File: config.mk
export PLATFORM = asap7
export DESIGN_NAME = fib_job_scheduler_flat
export DESIGN_NICKNAME = d
export VERILOG_FILES = /design/src/rtl/fib_job_scheduler_pkg.sv /design/src/rtl/fib_job_scheduler_if.sv /design/src/rtl/fib_job_scheduler_req_fifo.sv /design/src/rtl/fib_job_scheduler.sv /design/src/flat_wrapper.sv
export SDC_FILE = /design/constraint.sdc
export NUM_CORES = 1
export LEC_CHECK = 0
export ABC_AREA = 1
export ABC_CLOCK_PERIOD_IN_PS = 920
export BUFFER_PORTS_ARGS = -buffer_cell BUFx4_ASAP7_75t_R
export CORE_MARGIN = 1
export CORE_UTILIZATION = 60
export CORNER = WC
export DETAILED_ROUTE_END_ITERATION = 7
export PLACE_DENSITY_LB_ADDON = 0.2
export SYNTH_ARGS = -nofsm -noshare
export SYNTH_HDL_FRONTEND = slang
export SYNTH_SLANG_ARGS = --single-unit
File: constraint.sdc
# times in ps, capacitances in fF
create_clock -name clk -period 920 [get_ports clk]
set_input_delay 92 -clock clk [delete_from_list [all_inputs] [get_ports clk]]
set_output_delay 92 -clock clk [all_outputs]
set_load 1 [all_outputs]
File: src/rtl/fib_job_scheduler_pkg.sv
// Shared types and constants for the Fibonacci job scheduler: FSM encoding,
// response codes and default widths.
package fib_job_scheduler_pkg;

    typedef enum logic [1:0] {
        ST_IDLE   = 2'd0,
        ST_LAUNCH = 2'd1,
        ST_RUN    = 2'd2,
        ST_HOLD   = 2'd3
    } state_t;

    localparam logic [1:0] RSP_OK    = 2'b00;
    localparam logic [1:0] RSP_RANGE = 2'b01;
    localparam logic [1:0] RSP_TMO   = 2'b10;

    localparam int N_W_DEF     = 5;
    localparam int CNT_W_DEF   = 16;
    localparam int QDEPTH_DEF  = 4;
    localparam int N_MAX_DEF   = 24;
    localparam int TIMEOUT_DEF = 4096;

    // Width of the run watchdog, able to hold the value TIMEOUT itself
    function automatic int timer_width(input int timeout);
        return $clog2(timeout + 1);
    endfunction

endpackage

File: src/rtl/fib_job_scheduler_if.sv
// Request, response and engine-control signals of the scheduler in one bundle.
// The slave modport is the scheduler's view; master is the client/engine side.
interface fib_job_scheduler_if #(
    parameter int N_W   = 5,
    parameter int CNT_W = 16
) ();
    logic             req_valid;
    logic             req_ready;
    logic [N_W-1:0]   req_n;
    logic             rsp_valid;
    logic             rsp_ready;
    logic [CNT_W-1:0] rsp_result;
    logic [1:0]       rsp_err;
    logic             eng_start;
    logic [N_W-1:0]   eng_n;
    logic             eng_abort;
    logic             eng_done;
    logic [CNT_W-1:0] eng_count;
    logic             busy;

    modport slave (
        input  req_valid, req_n, rsp_ready, eng_done, eng_count,
        output req_ready, rsp_valid, rsp_result, rsp_err,
               eng_start, eng_n, eng_abort, busy
    );

    modport master (
        output req_valid, req_n, rsp_ready, eng_done, eng_count,
        input  req_ready, rsp_valid, rsp_result, rsp_err,
               eng_start, eng_n, eng_abort, busy
    );
endinterface

File: src/rtl/fib_job_scheduler_req_fifo.sv
// Small synchronous FIFO holding pending request operands; head is visible
// combinationally so the scheduler can pop and decode it in the same cycle.
module fib_req_fifo #(
    parameter int WIDTH = 5,
    parameter int DEPTH = 4
) (
    input  logic             clk,
    input  logic             CLR,
    input  logic             wr_en,
    input  logic [WIDTH-1:0] wr_data,
    input  logic             rd_en,
    output logic [WIDTH-1:0] rd_data,
    output logic             full,
    output logic             empty
);
    localparam int PTR_W = $clog2(DEPTH);
    localparam int CNT_W = $clog2(DEPTH + 1);
    localparam logic [CNT_W-1:0] CNT_FULL = CNT_W'(DEPTH);

    logic [WIDTH-1:0] mem [DEPTH];
    logic [PTR_W-1:0] wr_ptr_reg;
    logic [PTR_W-1:0] rd_ptr_reg;
    logic [CNT_W-1:0] count_reg;

    logic do_wr;
    logic do_rd;

    assign do_wr   = wr_en && !full;
    assign do_rd   = rd_en && !empty;
    assign full    = (count_reg == CNT_FULL);
    assign empty   = (count_reg == '0);
    assign rd_data = mem[rd_ptr_reg];

    // Storage carries no reset; only pointers and occupancy define validity
    always_ff @(posedge clk) begin
        if (do_wr) begin
            mem[wr_ptr_reg] <= wr_data;
        end
    end

    always_ff @(posedge clk or posedge CLR) begin
        if (CLR) begin
            wr_ptr_reg <= '0;
            rd_ptr_reg <= '0;
            count_reg  <= '0;
        end else begin
            if (do_wr) begin
                wr_ptr_reg <= wr_ptr_reg + PTR_W'(1);
            end
            if (do_rd) begin
                rd_ptr_reg <= rd_ptr_reg + PTR_W'(1);
            end
            if (do_wr && !do_rd) begin
                count_reg <= count_reg + CNT_W'(1);
            end else if (do_rd && !do_wr) begin
                count_reg <= count_reg - CNT_W'(1);
            end
        end
    end

endmodule

File: src/rtl/fib_job_scheduler.sv
// Front-end sequencer for the stack-based Fibonacci engine: queues requests,
// launches one job at a time, range-checks and watchdogs it, returns a response.
module fib_job_scheduler
    import fib_job_scheduler_pkg::*;
#(
    parameter int N_W     = N_W_DEF,
    parameter int CNT_W   = CNT_W_DEF,
    parameter int QDEPTH  = QDEPTH_DEF,
    parameter int N_MAX   = N_MAX_DEF,
    parameter int TIMEOUT = TIMEOUT_DEF
) (
    input logic                clk,
    input logic                CLR,
    fib_job_scheduler_if.slave bus
);
    localparam int TMR_W = timer_width(TIMEOUT);
    localparam logic [TMR_W-1:0] TMR_LAST = TMR_W'(TIMEOUT - 1);
    localparam logic [N_W-1:0]   N_LIMIT  = N_W'(N_MAX);

    state_t           state_reg;
    logic [TMR_W-1:0] timer_reg;
    logic [N_W-1:0]   eng_n_reg;
    logic             eng_start_reg;
    logic             eng_abort_reg;
    logic             rsp_valid_reg;
    logic [CNT_W-1:0] rsp_result_reg;
    logic [1:0]       rsp_err_reg;

    logic             fifo_full;
    logic             fifo_empty;
    logic             fifo_pop;
    logic [N_W-1:0]   fifo_head;

    assign fifo_pop = (state_reg == ST_IDLE) && !fifo_empty;

    fib_req_fifo #(
        .WIDTH (N_W),
        .DEPTH (QDEPTH)
    ) u_req_fifo (
        .clk     (clk),
        .CLR     (CLR),
        .wr_en   (bus.req_valid),
        .wr_data (bus.req_n),
        .rd_en   (fifo_pop),
        .rd_data (fifo_head),
        .full    (fifo_full),
        .empty   (fifo_empty)
    );

    assign bus.req_ready  = !fifo_full;
    assign bus.busy       = (state_reg != ST_IDLE) || !fifo_empty;
    assign bus.eng_start  = eng_start_reg;
    assign bus.eng_abort  = eng_abort_reg;
    assign bus.eng_n      = eng_n_reg;
    assign bus.rsp_valid  = rsp_valid_reg;
    assign bus.rsp_result = rsp_result_reg;
    assign bus.rsp_err    = rsp_err_reg;

    always_ff @(posedge clk or posedge CLR) begin
        if (CLR) begin
            state_reg      <= ST_IDLE;
            timer_reg      <= '0;
            eng_n_reg      <= '0;
            eng_start_reg  <= 1'b0;
            eng_abort_reg  <= 1'b0;
            rsp_valid_reg  <= 1'b0;
            rsp_result_reg <= '0;
            rsp_err_reg    <= RSP_OK;
        end else begin
            eng_start_reg <= 1'b0;
            eng_abort_reg <= 1'b0;
            case (state_reg)
                ST_IDLE: begin
                    if (!fifo_empty) begin
                        eng_n_reg <= fifo_head;
                        if (fifo_head > N_LIMIT) begin
                            rsp_result_reg <= '0;
                            rsp_err_reg    <= RSP_RANGE;
                            rsp_valid_reg  <= 1'b1;
                            state_reg      <= ST_HOLD;
                        end else begin
                            eng_start_reg <= 1'b1;
                            state_reg     <= ST_LAUNCH;
                        end
                    end
                end
                ST_LAUNCH: begin
                    timer_reg <= '0;
                    state_reg <= ST_RUN;
                end
                ST_RUN: begin
                    timer_reg <= timer_reg + TMR_W'(1);
                    // A completion in the last watchdog cycle still counts as success
                    if (bus.eng_done) begin
                        rsp_result_reg <= bus.eng_count;
                        rsp_err_reg    <= RSP_OK;
                        rsp_valid_reg  <= 1'b1;
                        state_reg      <= ST_HOLD;
                    end else if (timer_reg == TMR_LAST) begin
                        eng_abort_reg  <= 1'b1;
                        rsp_result_reg <= '0;
                        rsp_err_reg    <= RSP_TMO;
                        rsp_valid_reg  <= 1'b1;
                        state_reg      <= ST_HOLD;
                    end
                end
                ST_HOLD: begin
                    if (bus.rsp_ready) begin
                        rsp_valid_reg <= 1'b0;
                        state_reg     <= ST_IDLE;
                    end
                end
                default: state_reg <= ST_IDLE;
            endcase
        end
    end

endmodule

File: src/flat_wrapper.sv
// flat-port wrapper written by rule: the top's interface ports become plain ports
module fib_job_scheduler_flat import fib_job_scheduler_pkg::*;
#(
    parameter int N_W     = N_W_DEF,
    parameter int CNT_W   = CNT_W_DEF,
    parameter int QDEPTH  = QDEPTH_DEF,
    parameter int N_MAX   = N_MAX_DEF,
    parameter int TIMEOUT = TIMEOUT_DEF
)
  (clk, CLR, bus_req_valid, bus_req_n, bus_rsp_ready, bus_eng_done, bus_eng_count, bus_req_ready, bus_rsp_valid, bus_rsp_result, bus_rsp_err, bus_eng_start, bus_eng_n, bus_eng_abort, bus_busy);
  fib_job_scheduler_if #(.N_W(N_W), .CNT_W(CNT_W)) bus_i ();
  input logic clk;
  input logic CLR;
  input wire logic [$bits(bus_i.req_valid)-1:0] bus_req_valid;
  input wire logic [$bits(bus_i.req_n)-1:0] bus_req_n;
  input wire logic [$bits(bus_i.rsp_ready)-1:0] bus_rsp_ready;
  input wire logic [$bits(bus_i.eng_done)-1:0] bus_eng_done;
  input wire logic [$bits(bus_i.eng_count)-1:0] bus_eng_count;
  output wire logic [$bits(bus_i.req_ready)-1:0] bus_req_ready;
  output wire logic [$bits(bus_i.rsp_valid)-1:0] bus_rsp_valid;
  output wire logic [$bits(bus_i.rsp_result)-1:0] bus_rsp_result;
  output wire logic [$bits(bus_i.rsp_err)-1:0] bus_rsp_err;
  output wire logic [$bits(bus_i.eng_start)-1:0] bus_eng_start;
  output wire logic [$bits(bus_i.eng_n)-1:0] bus_eng_n;
  output wire logic [$bits(bus_i.eng_abort)-1:0] bus_eng_abort;
  output wire logic [$bits(bus_i.busy)-1:0] bus_busy;
  assign bus_i.req_valid = bus_req_valid;
  assign bus_i.req_n = bus_req_n;
  assign bus_i.rsp_ready = bus_rsp_ready;
  assign bus_i.eng_done = bus_eng_done;
  assign bus_i.eng_count = bus_eng_count;
  assign bus_req_ready = bus_i.req_ready;
  assign bus_rsp_valid = bus_i.rsp_valid;
  assign bus_rsp_result = bus_i.rsp_result;
  assign bus_rsp_err = bus_i.rsp_err;
  assign bus_eng_start = bus_i.eng_start;
  assign bus_eng_n = bus_i.eng_n;
  assign bus_eng_abort = bus_i.eng_abort;
  assign bus_busy = bus_i.busy;
  fib_job_scheduler #(.N_W(N_W), .CNT_W(CNT_W), .QDEPTH(QDEPTH), .N_MAX(N_MAX), .TIMEOUT(TIMEOUT)) u_core (.clk(clk), .CLR(CLR), .bus(bus_i));
endmodule
Yosys cells after proc, flatten, opt, wreduce, memory -nomap -nowiden

Memories as Yosys holds them, arrays and structs flattened.
Cells that the tools add are included.

Input port bits: 26
Bits in writable memories: 20
Memories: 1
Output and inout bits: 28
Logic and storage cells: 82
Bits in registers: 48

Equality and inequality tests: 9
Add/sub/neg operators: 5
Multiplexer cells: 33
Magnitude comparators: 1
Bitwise operators: 1
Reduce and logical (&&, ||, !) cells: 21

Memories:

| name                  | depth | bits a word | read ports | clocked after Yosys merged registers in | write ports | line                             | RTL |
|---|---|---|---|---|---|---|---|
| u_core.u_req_fifo.mem | 4     | 5           | 1          | 0                                       | 1           | fib_job_scheduler_req_fifo.sv:20 | `logic [WIDTH-1:0] mem [DEPTH];` |

Operators with widths:

| kind                                                  | number |
|---|---|
| two-way mux 16 bit                                    | 4 |
| case mux 16 bit (2 select lines)                      | 1 |
| case mux 13 bit (2 select lines)                      | 1 |
| two-way mux 2 bit                                     | 9 |
| adder 13 x 1 -> 13 bit, second input constant         | 1 |
| equality test 13 x 12 -> 1 bit, second input constant | 1 |
| two-way mux 1 bit                                     | 13 |
| case mux 2 bit (4 select lines)                       | 1 |
| nonzero test 2 bit                                    | 4 |
| two-way mux 3 bit                                     | 2 |
| != test 2 bit, second input constant                  | 3 |
| > comparator 5 bit, second input constant             | 1 |
| logical AND 1 bit                                     | 5 |
| AND reduction 5 bit                                   | 1 |
| adder 2 x 1 -> 2 bit, second input constant           | 2 |
| equality test 2 bit, second input constant            | 2 |
| zero test 1 bit                                       | 4 |
| case mux 2 bit (2 select lines)                       | 1 |
| AND reduction 4 bit                                   | 1 |
| adder 3 x 1 -> 3 bit, second input constant           | 1 |
| equality test 3 bit, second input constant            | 1 |
| zero test 3 bit                                       | 1 |
| != test 3 x 2 -> 1 bit, second input constant         | 1 |
| case mux 1 bit (3 select lines)                       | 1 |
| 8 further kinds                                       | 8 |

Depth between registers and ports, before layout

Gate-level depths: netlist (run 1).

Depth after elaboration: 7
Mapped depth: 12
Gate-level depth less buffers: 9

Cells and area by module

Synthesis (run 1) repeated with hierarchy kept, for this count alone.

Cells, all modules: 380
Area total of the unflattened synthesis: 51.059 um2

Modules (own cells, without submodules):

| module            | cells an instance | seq. area each (um2) | area each (um2) | instances |
|---|---|---|---|---|
| fib_job_scheduler | 223               | 15.542               | 30.618          | 1 |
| fib_req_fifo      | 157               | 8.486                | 20.441          | 1 |

Worst setup path before layout (run 1)

No wires, ideal clock.

Kind: register to register
Start: register u_core.u_req_fifo.count_reg[0]
End: register u_core.u_req_fifo.count_reg[2]
Required time: 885.6 ps
Arrival: 437.1 ps
Buffers on the path: 0
Setup slack: 448.5 ps
Stages on the path, launching flop included: 10
Library setup time: 34.4 ps
Period minus slack after synthesis: 471.5 ps
Cell sequence: DFFASRHQNx1 AND2x2 NAND2x1 INVx1 NOR2x2 NOR2x1 FAx1 AO21x1 OAI21x1 XOR2x2

Cells in the longest elaborated chain, start to end: 7
Elaborated cells between the ends (all ways): 16
Those cells by class: add/sub: 2; eq/ne: 1; mux: 2; reduce/logical: 11

RTL lines:

| what                                                                              | line                             | RTL |
|---|---|---|
| start, declared                                                                   | fib_job_scheduler_req_fifo.sv:23 | `logic [CNT_W-1:0] count_reg;` |
| start signal, assigned                                                            | fib_job_scheduler_req_fifo.sv:54 | `count_reg <= count_reg + CNT_W'(1);` |
| start signal, assigned                                                            | fib_job_scheduler_req_fifo.sv:56 | `count_reg <= count_reg - CNT_W'(1);` |
| parallel branches: the longest is 7 deep, another holds subtractor 3 x 1 -> 3 bit | n/a                              |  |

Several ways; the timed one is not identified. The select of a mux whose other input is x is not followed.
A chain may end at the register's enable or synchronous reset.

Final worst setup path (run 1)

Start: register u_core.u_req_fifo.rd_ptr_reg[1]
End: register u_core.rsp_result_reg[1], in the netlist u_core.bus.rsp_result[1]

Cells in the longest elaborated chain, start to end: 4

RTL lines:

| what                                 | line                             | RTL |
|---|---|---|
| start, declared                      | fib_job_scheduler_req_fifo.sv:22 | `logic [PTR_W-1:0] rd_ptr_reg;` |
| start signal, assigned               | fib_job_scheduler_req_fifo.sv:51 | `rd_ptr_reg <= rd_ptr_reg + PTR_W'(1);` |
| memory read (4 x 5 bit)              | n/a                              |  |
| > comparator 5 bit                   | fib_job_scheduler.sv:76          | `if (fifo_head > N_LIMIT) begin` |
| != test 2 bit (no source line)       | n/a                              |  |
| AND reduction 4 bit (no source line) | n/a                              |  |
| end signal, assigned                 | fib_job_scheduler.sv:95          | `rsp_result_reg <= bus.eng_count;` |
| end, declared                        | fib_job_scheduler.sv:26          | `logic [CNT_W-1:0] rsp_result_reg;` |

Every way passes these cells.

==> impl_metrics.csv, run 1 <==
group,metric,value,unit
status,outcome,"complete, no violations",
clock_network,cts-hold-fix-buffers,0,
finish,diodes,0,
clock_network,cts_resized,0,
worst_setup_path,worst_path_largest_cell_delay,179,ps
worst_setup_path,r2r_slack,303,ps
global_routing,m3_usage,0.161,
finish,final_layout_size_suffix_gt1_frac,0.262,
finish,largest_register_ffs,20,
timing,finalHoldViolations,0,
logic_synthesis,synth_comb_area_leader,"simple AND/OR/NAND/NOR gates",
global_routing,grt_start_max_net_pins,26,
global_routing,grt_pass1_wl,1500,µm
logic_synthesis,synth_fa_ha_area_frac,0.00381,
logic_synthesis,yosys.area_share.xor_xnor,0.0299,
timing,rsz0062_at_grt,"false",
timing,max_freq,1620,MHz
logic_synthesis,yosysUniqueCellTypes,34,
clock_network,cts_sinks,68,
clock_network,cts_tree,"built",
timing,maxSlewViolCount,0,
timing,skew,10.5,ps
worst_setup_path,r2r_start,"u_core.u_req_fifo.rd_ptr_reg[1]",
timing,setup-tns-final,0,ps
worst_setup_path,startpoint_type,"flip-flop",
logic_synthesis,synth.cell_area,53.6,µm²
logic_synthesis,synth-seq-area-share,0.448,
clock_network,clk_path_buf_depth,2,
finish,syn_to_final_growth,17.8,%
hold_path,whs_path_depth,2,
routing,vias,3342,
worst_setup_path,cp-end-kind,"flip-flop",
die,die_y,11.5,µm
worst_setup_path,crit_path_cell_trace,"INVx4 > NOR2x1 > NOR2x2 > NOR2x1 > NAND2x2 > INVx2 > AOI21x1 > BUFx2 > OAI21x1 > NAND2x2",
die,ios,54,
worst_setup_path,worst_path_max_delay_cell,"DFFASRHQNx1",
clock_network,cts_setup_buffers,0,
clock_network,h-tree-depth,3,
clock_network,cts_made_buffers,9,
worst_setup_path,criticalPathCategory,"flip-flop to flip-flop",
worst_setup_path,cp_max_fo,12,
clock_network,path_clk_slew,58,ps
logic_synthesis,synthSimpleGateAreaFrac,0.255,
timing,setup_viol,0,
global_routing,m4_usage,0.0216,
power,irDropWorstVdd,1.85,mV
worst_setup_path,rr_worst_depth,10,
logic_synthesis,synthCells,387,
die,die_w,11.5,µm
logic_synthesis,avgSynthCellArea,0.138,µm²
finish,num-fill-cells,439,
routing,ant_nets,0,
logic_synthesis,synth_compound_area_frac,0.167,
timing,relSlewSlack,0.196,
placed_design,dpl-instance-area,61.5,µm²
placed_design,io_buffers,53,
routing,drc,0,
timing,tightest_slew,257,ps
die,coreArea,86.3,µm²
clock_network,worstSkewPairLatency,97,ps
global_routing,grt_pass1_vias,3339,
routing,initialDrtViolationCount,90,
global_routing,grt_util_all_layers,0.0849,
finish,final_cell_area,63.1,µm²
routing,drt-total-wl,857,µm
hold_path,holdCritPathClass,"primary input to flip-flop",
finish,layout.nets,514,
worst_setup_path,required,987,ps
die,dieArea,131,µm²
timing,timing.final.crit_share,0.671,
timing,finalCriticalPeriod,617,ps
routing,avgViaCountPerCell,5.97,
global_routing,grt.overflow.total,0,
global_routing,gr-max-usage-layer,"M2",
placed_design,dp_hpwl,659,µm
global_routing,grtUsagem2,0.209,
hold_path,worstHoldEndpoint,"u_core.u_req_fifo.mem[0][1]",
clock_network,cts_root_buf,"BUFx2",
worst_setup_path,cp.arrival,684,ps
routing,wire_per_inst,1.53,µm
logic_synthesis,ys_seq_elements,68,
worst_setup_path,r2r_end,"u_core.bus.rsp_result[1]",
power,power,0.366,mW
logic_synthesis,ys_warn_count,1,
hold_path,hp-start,"bus_req_n[1]",
power,leakage,622,nW
flow_run,drv_cap,0,
routing,drt_first_pass_iters,4,
power,power-per-cell-area,5800,nW/µm²
placed_design,gp_congestion,0.534,
die,fp-row-count,34,
die,initial_core_util,0.621,
[per-stage QoR]
step	utilization	hold WS, ps	std cells	setup WS [ps]
final	0.732	33.5	560	303
after CTS	0.732	31.0	560	298
after global routing	0.732	23.3	560	275
after detailed placement	0.713	88.3	544	310
after global placement	0.713	88.3	544	326
after floorplan	-	80.9	434	448
[cells in the mapped netlist]
| cell | number | area [µm²] |
|---|---|---|
| NOR2x1 | 48 | 4.20 |
| AND3x1 | 7 | 0.612 |
| INVx4 | 1 | 0.0875 |
| OR3x1 | 20 | 1.75 |
| AO22x1 | 3 | 0.394 |
| XOR2x2 | 9 | 1.44 |
| OA21x2 | 12 | 1.22 |
| NOR3x2 | 1 | 0.292 |
| NAND2x1 | 33 | 2.89 |
| INVx3 | 1 | 0.0729 |
| AOI21x1 | 6 | 0.700 |
| NAND2x2 | 15 | 2.19 |
| INVx8 | 1 | 0.146 |
| DFFASRHQNx1 | 48 | 18.2 |
| BUFx2 | 5 | 0.365 |
| OAI21x1 | 30 | 3.50 |
| BUFx6f | 2 | 0.292 |
| XNOR2x2 | 1 | 0.160 |
| BUFx3 | 3 | 0.262 |
| NOR2x2 | 4 | 0.583 |
| NAND3x1 | 1 | 0.160 |
| BUFx12f | 3 | 0.787 |
| INVx5 | 1 | 0.102 |
| TIEHIx1 | 1 | 0.0437 |
| AND2x2 | 8 | 0.700 |
| INVx1 | 65 | 2.84 |
| OAI22x1 | 5 | 0.729 |
| OR2x2 | 1 | 0.0875 |
| DFFHQNx1 | 20 | 5.83 |
| AND4x1 | 2 | 0.204 |
| FAx1 | 1 | 0.204 |
| INVx2 | 2 | 0.117 |
| AO32x1 | 2 | 0.233 |
| AO21x1 | 25 | 2.19 |
[worst max-delay path by stage]
stage / from / to
2_1_floorplan: u_core.u_req_fifo.count_reg[0] / u_core.u_req_fifo.count_reg[2]
3_3_place_gp: u_core.u_req_fifo.rd_ptr_reg[1] / u_core.bus.rsp_result[2]
3_5_place_dp: u_core.u_req_fifo.rd_ptr_reg[1] / u_core.bus.rsp_result[1]
4_1_cts: u_core.u_req_fifo.rd_ptr_reg[1] / u_core.bus.rsp_result[1]
5_1_grt: u_core.u_req_fifo.rd_ptr_reg[1] / u_core.bus.rsp_result[1]
6_report: u_core.u_req_fifo.rd_ptr_reg[1] / u_core.bus.rsp_result[1]
[cells in the final DEF (no fill, tap or decap)]
master       count
BUFx2           11
NAND2x1         33
NAND2x2         15
INVx8            1
XOR2x2           9
OR3x1           20
AO21x1          25
TIEHIx1         48
NAND3x1          1
FAx1             1
OAI22x1          5
AOI21x1          6
NOR3x2           1
INVx4            1
OAI21x1         30
AO32x1           2
XNOR2x2          1
DFFASRHQNx1     48
NOR2x1          48
NOR2x2           4
AO22x1           3
AND3x1           7
BUFx4f           1
INVx1           64
OA21x2          12
AND4x1           2
INVx3            4
AND2x2           8
BUFx24           1
INVx5            3
OR2x2            1
INVx2            3
DFFHQNx1        20
BUFx4           53
[routing by layer]
layer | wire [µm] | vias up
M1 | - | 1356
M2 | 344 | 1790
M3 | 404 | 168
M4 | 83 | 28
M5 | 24 | 0
M6 | 0 | 0
M7 | 0 | -
[critical path, delay by kind of cell, from the launching register on]
family	cells	cell delay (ps)
buffers and inverters	3	165
and+or+nand+nor	5	135
AOI/OAI and AO/OA	2	105
DFF	1	179
[where the power goes]
group | switching, mW | total, mW | internal [mW]
combinational | 0.100 | 0.187 | 0.0860
sequential | 0.0255 | 0.133 | 0.107
clock | 0.0258 | 0.0459 | 0.0201
[cell type report]
class | instances | area, µm² | share of cell area
Tie cell | 48 | 2.10 | 0.0333
Multi-Input combinational cell | 234 | 24.4 | 0.387
Timing Repair Buffer | 55 | 5.55 | 0.0880
Clock inverter | 5 | 0.423 | 0.00670
Sequential cell | 68 | 24.0 | 0.381
Inverter | 71 | 3.38 | 0.0536
Tap cell | 68 | 1.98 | 0.0314
Clock buffer | 11 | 1.21 | 0.0192
[kinds of logic after synthesis]
| kind of cell | count (synthesis) |
|---|---|
| other | 1 |
| buffers and inverters | 84 |
| adders and majority gates | 1 |
| AOI/OAI and AO/OA | 83 |
| xor gates and xnor gates | 10 |
| DFF | 68 |
| and+or+nand+nor | 140 |
No activity file was read; power rests on OpenSTA's default activity.
==> run 2: changes to the inputs <==
--- a/config.mk
+++ b/config.mk
@@ -6,10 +6,10 @@
 export NUM_CORES = 1
 export LEC_CHECK = 0
 export ABC_AREA = 1
-export ABC_CLOCK_PERIOD_IN_PS = 920
+export ABC_CLOCK_PERIOD_IN_PS = 539
 export BUFFER_PORTS_ARGS = -buffer_cell BUFx4_ASAP7_75t_R
 export CORE_MARGIN = 1
-export CORE_UTILIZATION = 60
+export CORE_UTILIZATION = 53
 export CORNER = WC
 export DETAILED_ROUTE_END_ITERATION = 7
 export PLACE_DENSITY_LB_ADDON = 0.2
==> constraint.sdc (replaced) <==
# times in ps, capacitances in fF
create_clock -name clk -period 539 [get_ports clk]
set_input_delay 53.9 -clock clk [delete_from_list [all_inputs] [get_ports clk]]
set_output_delay 53.9 -clock clk [all_outputs]
set_load 1 [all_outputs]
==> impl_metrics.csv, run 2 (synthesized netlist as in run 1, its figures left out) <==
group,metric,value,unit
finish,syn_to_final_growth,19.8,%
placed_design,dpl.cell_count,555,
clock_network,cts_made_buffers,9,
placed_design,pre_cts_ws,66.6,ps
routing,vias,3444,
worst_setup_path,cp-end-kind,"flip-flop",
timing,worst_hold_slack,7.65,ps
timing,timing.final.crit_share,0.907,
die,fp-row-count,36,
finish,fin_cells,581,
finish,num-fill-cells,556,
power,p_sw_frac,0.417,
power,power-per-cell-area,9610,nW/µm²
routing,avgViaCountPerCell,5.93,
worst_setup_path,criticalPathCategory,"flip-flop to flip-flop",
placed_design,dpl-instance-area,62.2,µm²
global_routing,grt_start_max_net_pins,32,
finish,ff_latch_area,24.0,µm²
timing,setup_viol,0,
routing,drt_first_pass_iters,2,
finish,diodes,0,
finish,final_layout_size_suffix_gt1_frac,0.287,
global_routing,grt.overflow.total,0,
timing,finalCriticalPeriod,489,ps
worst_setup_path,cp_max_fo,19,
clock_network,cts-hold-fix-buffers,7,
placed_design,dp_hpwl,675,µm
die,ios,54,
routing,wire_per_inst,1.52,µm
die,die_w,12.1,µm
power,seq_power_share,0.362,
finish,multi_input_area,24.4,µm²
power,power,0.617,mW
status,outcome,"complete, no violations",
timing,relSlewSlack,0.324,
clock_network,path_clk_slew,57,ps
flow_run,drv_cap,0,
power,clockPowerShare,0.107,
timing,maxSlewViolCount,0,
routing,drc,0,
clock_network,h-tree-depth,3,
timing,layout_setup_ws,50.3,ps
hold_path,holdCritPathClass,"primary input to flip-flop",
timing,tightest_slew,216,ps
finish,final_cell_area,64.2,µm²
die,coreArea,97.1,µm²
worst_setup_path,cp.arrival,555,ps
clock_network,clk_path_buf_depth,2,
global_routing,grt_util_all_layers,0.0783,
timing,skew,10.7,ps
power,p_sw,0.257,mW
timing,setup-tns-final,0,ps
global_routing,grt_pass1_vias,3308,
finish,final_common_cell,"INVx1",
timing,rsz0062_at_grt,"false",
worst_setup_path,startpoint_type,"flip-flop",
finish,layout_common_cells,"INVx1, BUFx4, NOR2x1, DFFASRHQNx1, TIEHIx1",
die,initial_core_util,0.552,
clock_network,cts_resized,0,
power,p_comb_frac,0.531,
routing,ant_nets,0,
clock_network,cts_tree,"built",
clock_network,cts_root_buf,"BUFx2",
power,internal_power,0.359,mW
clock_network,worstSkewPairLatency,97,ps
timing,max_freq,2050,MHz
routing,initialDrtViolationCount,79,
routing,drt-total-wl,886,µm
global_routing,grt_pass1_wl,1510,µm
clock_network,cts_sinks,68,
placed_design,gp_congestion,0.540,
die,die_y,12.1,µm
clock_network,cts_setup_buffers,0,
finish,layout.nets,531,
die,dieArea,145,µm²
placed_design,io_buffers,53,
worst_setup_path,required,605,ps
power,irDropWorstVdd,3.22,mV
power,leakage,633,nW
finish,fin_util,0.661,
finish,largest_register_ffs,20,
timing,finalHoldViolations,0,
-- run 2: cell types whose count changed in the layout (fill, tap and decap cells not counted) --
cell / delta
BUFx3: +3
INVx5: -1
BUFx2: +15
BUFx4f: +2
INVx3: -1
BUFx24: -1
-- run 2: final cells by class --
cell class / count / share of cell area
clock inverter: 3 / 0.00386
sequential: 68 / 0.374
clock buffer: 13 / 0.0168
tap: 72 / 0.0327
multi-input combinational: 234 / 0.381
timing repair buffer: 72 / 0.106
tie: 48 / 0.0327
inverter: 71 / 0.0527
-- run 2: worst paths after layout --
path                                                 startpoint                   endpoint  slack, ps  cells after the start
min in group asynchronous                                   CLR  u_core.bus.rsp_result[10]         11                      2
max in group asynchronous                                   CLR   u_core.bus.rsp_result[6]        369                      3
worst min-delay path                          bus_eng_count[10]  u_core.bus.rsp_result[10]          8                      4
worst min register to register            u_core.bus.rsp_err[0]      u_core.bus.rsp_err[0]         88                      1
worst max-delay path            u_core.u_req_fifo.rd_ptr_reg[1]       u_core.bus.rsp_valid         50                     10
worst max register to register  u_core.u_req_fifo.rd_ptr_reg[1]       u_core.bus.rsp_valid         50                     10
-- run 2: worst max-delay path, cell delays in order, from the launching register on --
cell	delay, ps
DFFASRHQNx1	137
INVx4	46
NOR2x1	34
NOR2x2	19
NOR2x1	28
NAND2x2	28
INVx2	14
AOI21x1	17
BUFx3	70
OAI21x1	37
NAND2x2	20
-- run 2: power by group through the flow --
stage          clock network, mW  logic, mW  registers (mW)
6_report                  0.0658      0.328           0.223
5_1_grt                   0.0711      0.346           0.226
4_1_cts                   0.0667      0.330           0.223
3_5_place_dp                   0      0.328           0.227
3_3_place_gp                   0      0.324           0.227
2_1_floorplan                  0      0.287           0.219
-- run 2: per-layer routing --
metal / part of all wire / GRT usage / routed length (µm) / vias up
M7: 0 / 0 / 0 / -
M6: 0 / 0 / 0 / 0
M5: 0.033 / 0.0264 / 29 / 0
M4: 0.072 / 0.0274 / 64 / 25
M3: 0.47 / 0.144 / 412 / 150
M2: 0.43 / 0.189 / 380 / 1879
M1: - / - / - / 1390
==> run 3: changes to the inputs <==
--- a/config.mk
+++ b/config.mk
@@ -9,7 +9,7 @@
 export ABC_CLOCK_PERIOD_IN_PS = 539
 export BUFFER_PORTS_ARGS = -buffer_cell BUFx4_ASAP7_75t_R
 export CORE_MARGIN = 1
-export CORE_UTILIZATION = 53
+export CORE_UTILIZATION = 35
 export CORNER = WC
 export DETAILED_ROUTE_END_ITERATION = 7
 export PLACE_DENSITY_LB_ADDON = 0.2
==> impl_metrics.csv, run 3 (synthesized netlist as in run 1, its figures left out) <==
group,metric,value,unit
clock_network,cts_root_buf,"BUFx4",
global_routing,grt.overflow.total,0,
global_routing,grt_start_max_net_pins,26,
power,power-per-cell-area,10100,nW/µm²
flow_run,drv_cap,0,
timing,rsz0062_at_grt,"false",
routing,drt_first_pass_iters,4,
placed_design,dp_hpwl,700,µm
timing,relSlewSlack,0.479,
clock_network,cts_tree,"built",
finish,layout_common_cells,"INVx1, BUFx4, NOR2x1, DFFASRHQNx1, TIEHIx1",
clock_network,cts_sinks,68,
timing,skew,6.77,ps
status,outcome,"complete, no violations",
clock_network,path_clk_slew,34,ps
worst_setup_path,criticalPathCategory,"flip-flop to flip-flop",
timing,tightest_slew,167,ps
worst_setup_path,cp_max_fo,19,
routing,avgViaCountPerCell,5.74,
finish,syn_to_final_growth,21.8,%
power,leakage,651,nW
global_routing,grt_pass1_wl,1550,µm
finish,num-fill-cells,783,
power,irDropWorstVdd,2.09,mV
die,coreArea,150,µm²
placed_design,io_buffers,53,
clock_network,h-tree-depth,3,
clock_network,clk_path_buf_depth,2,
worst_setup_path,cp.arrival,551,ps
routing,vias,3399,
placed_design,pre_cts_ws,59.0,ps
routing,wire_per_inst,1.57,µm
finish,layout.nets,524,
timing,layout_setup_ws,51.1,ps
die,die_y,14.4,µm
global_routing,grt_util_all_layers,0.0586,
hold_path,holdCritPathClass,"primary input to asynchronous set/reset pin",
timing,finalCriticalPeriod,488,ps
finish,multi_input_area,24.4,µm²
clock_network,worstSkewPairLatency,91,ps
clock_network,cts_setup_buffers,0,
routing,ant_nets,0,
routing,drt-total-wl,928,µm
worst_setup_path,startpoint_type,"flip-flop",
finish,final_common_cell,"INVx1",
finish,largest_register_ffs,20,
worst_setup_path,rr_worst_depth,8,
timing,setup_viol,0,
die,fp-row-count,45,
die,ios,54,
worst_setup_path,cp-end-kind,"flip-flop",
timing,maxSlewViolCount,0,
worst_setup_path,r2r_end,"u_core.bus.rsp_result[1]",
worst_setup_path,r2r_slack,51,ps
global_routing,grt_pass1_vias,3151,
worst_setup_path,r2r_start,"u_core.u_req_fifo.rd_ptr_reg[0]",
die,initial_core_util,0.358,
routing,drc,0,
finish,ff_latch_area,24.0,µm²
clock_network,cts_made_buffers,9,
timing,setup-tns-final,0,ps
finish,diodes,0,
timing,timing.final.crit_share,0.905,
die,die_w,14.4,µm
routing,initialDrtViolationCount,45,
timing,max_freq,2050,MHz
die,dieArea,207,µm²
placed_design,gp_congestion,0.541,
worst_setup_path,required,602,ps
finish,final_layout_size_suffix_gt1_frac,0.277,
timing,finalHoldViolations,0,
==> run 3: cell count changes in the layout (fill, tap and decap cells not counted), sizes merged <==
cell,before,now
INV,74,71
BUF,85,81
==> run 3: worst max-delay path by stage <==
stage                                     endpoint  cells past startpoint                       startpoint  slack (ps)
floorplan           u_core.u_req_fifo.count_reg[2]                      9   u_core.u_req_fifo.count_reg[0]          67
global placement          u_core.bus.rsp_result[5]                      8  u_core.u_req_fifo.rd_ptr_reg[0]          60
finish                    u_core.bus.rsp_result[1]                      8  u_core.u_req_fifo.rd_ptr_reg[0]          51
global route              u_core.bus.rsp_result[1]                      8  u_core.u_req_fifo.rd_ptr_reg[0]          34
CTS                       u_core.bus.rsp_result[1]                      8  u_core.u_req_fifo.rd_ptr_reg[0]          52
detailed placement        u_core.bus.rsp_result[1]                      8  u_core.u_req_fifo.rd_ptr_reg[0]          59
==> run 3: routing by layer <==
metal / vias to the layer above / track usage / wire length, µm
M3: 136 / 0.105 / 419
M5: 0 / 0.0254 / 31
M6: 0 / 0 / 0
M1: 1376 / - / -
M7: - / 0 / 0
M4: 28 / 0.0209 / 65
M2: 1859 / 0.138 / 412
==> run 3: metrics by stage <==
| stage | hold slack [ps] | total power [mW] | cell area [µm²] | instances | util |
|---|---|---|---|---|---|
| floorplan | 66.6 | 0.505 | 55.6 | 434 | - |
| global placement | 84.7 | 0.555 | 62.6 | 572 | 0.418 |
| detailed placement | 88.1 | 0.557 | 62.6 | 572 | 0.418 |
| CTS | 1.45 | 0.663 | 65.0 | 588 | 0.434 |
| global route | 0.189 | 0.687 | 65.3 | 592 | 0.436 |
| finish | 5.68 | 0.659 | 65.3 | 592 | 0.436 |
==> run 3: power breakdown <==
group / internal, mW / leakage, nW / switching, mW
clock: 0.0656 / 44.1 / 0.0415
combinational: 0.150 / 441 / 0.179
sequential: 0.184 / 166 / 0.0378
==> run 3: what timing repair did <==
action                    CTS  global route
hold buffers                0             4
gates resized for setup     0             0
hold endpoints to repair    0             6
==> run 3: cell type report <==
class | instances | area share
Tap cell | 90 | 0.0402
Multi-Input combinational cell | 234 | 0.374
Clock buffer | 16 | 0.0364
Sequential cell | 68 | 0.368
Inverter | 71 | 0.0518
Timing Repair Buffer | 65 | 0.0967
Tie cell | 48 | 0.0322
==> run 3: worst max-delay path, stage by stage, from the launching register on <==
cell and delay [ps]:
DFFASRHQNx1 145, BUFx2 66, OAI21x1 23, OAI22x1 43, NAND3x1 26, AOI21x1 20, BUFx3 71, OAI21x1 38
NAND2x2 20
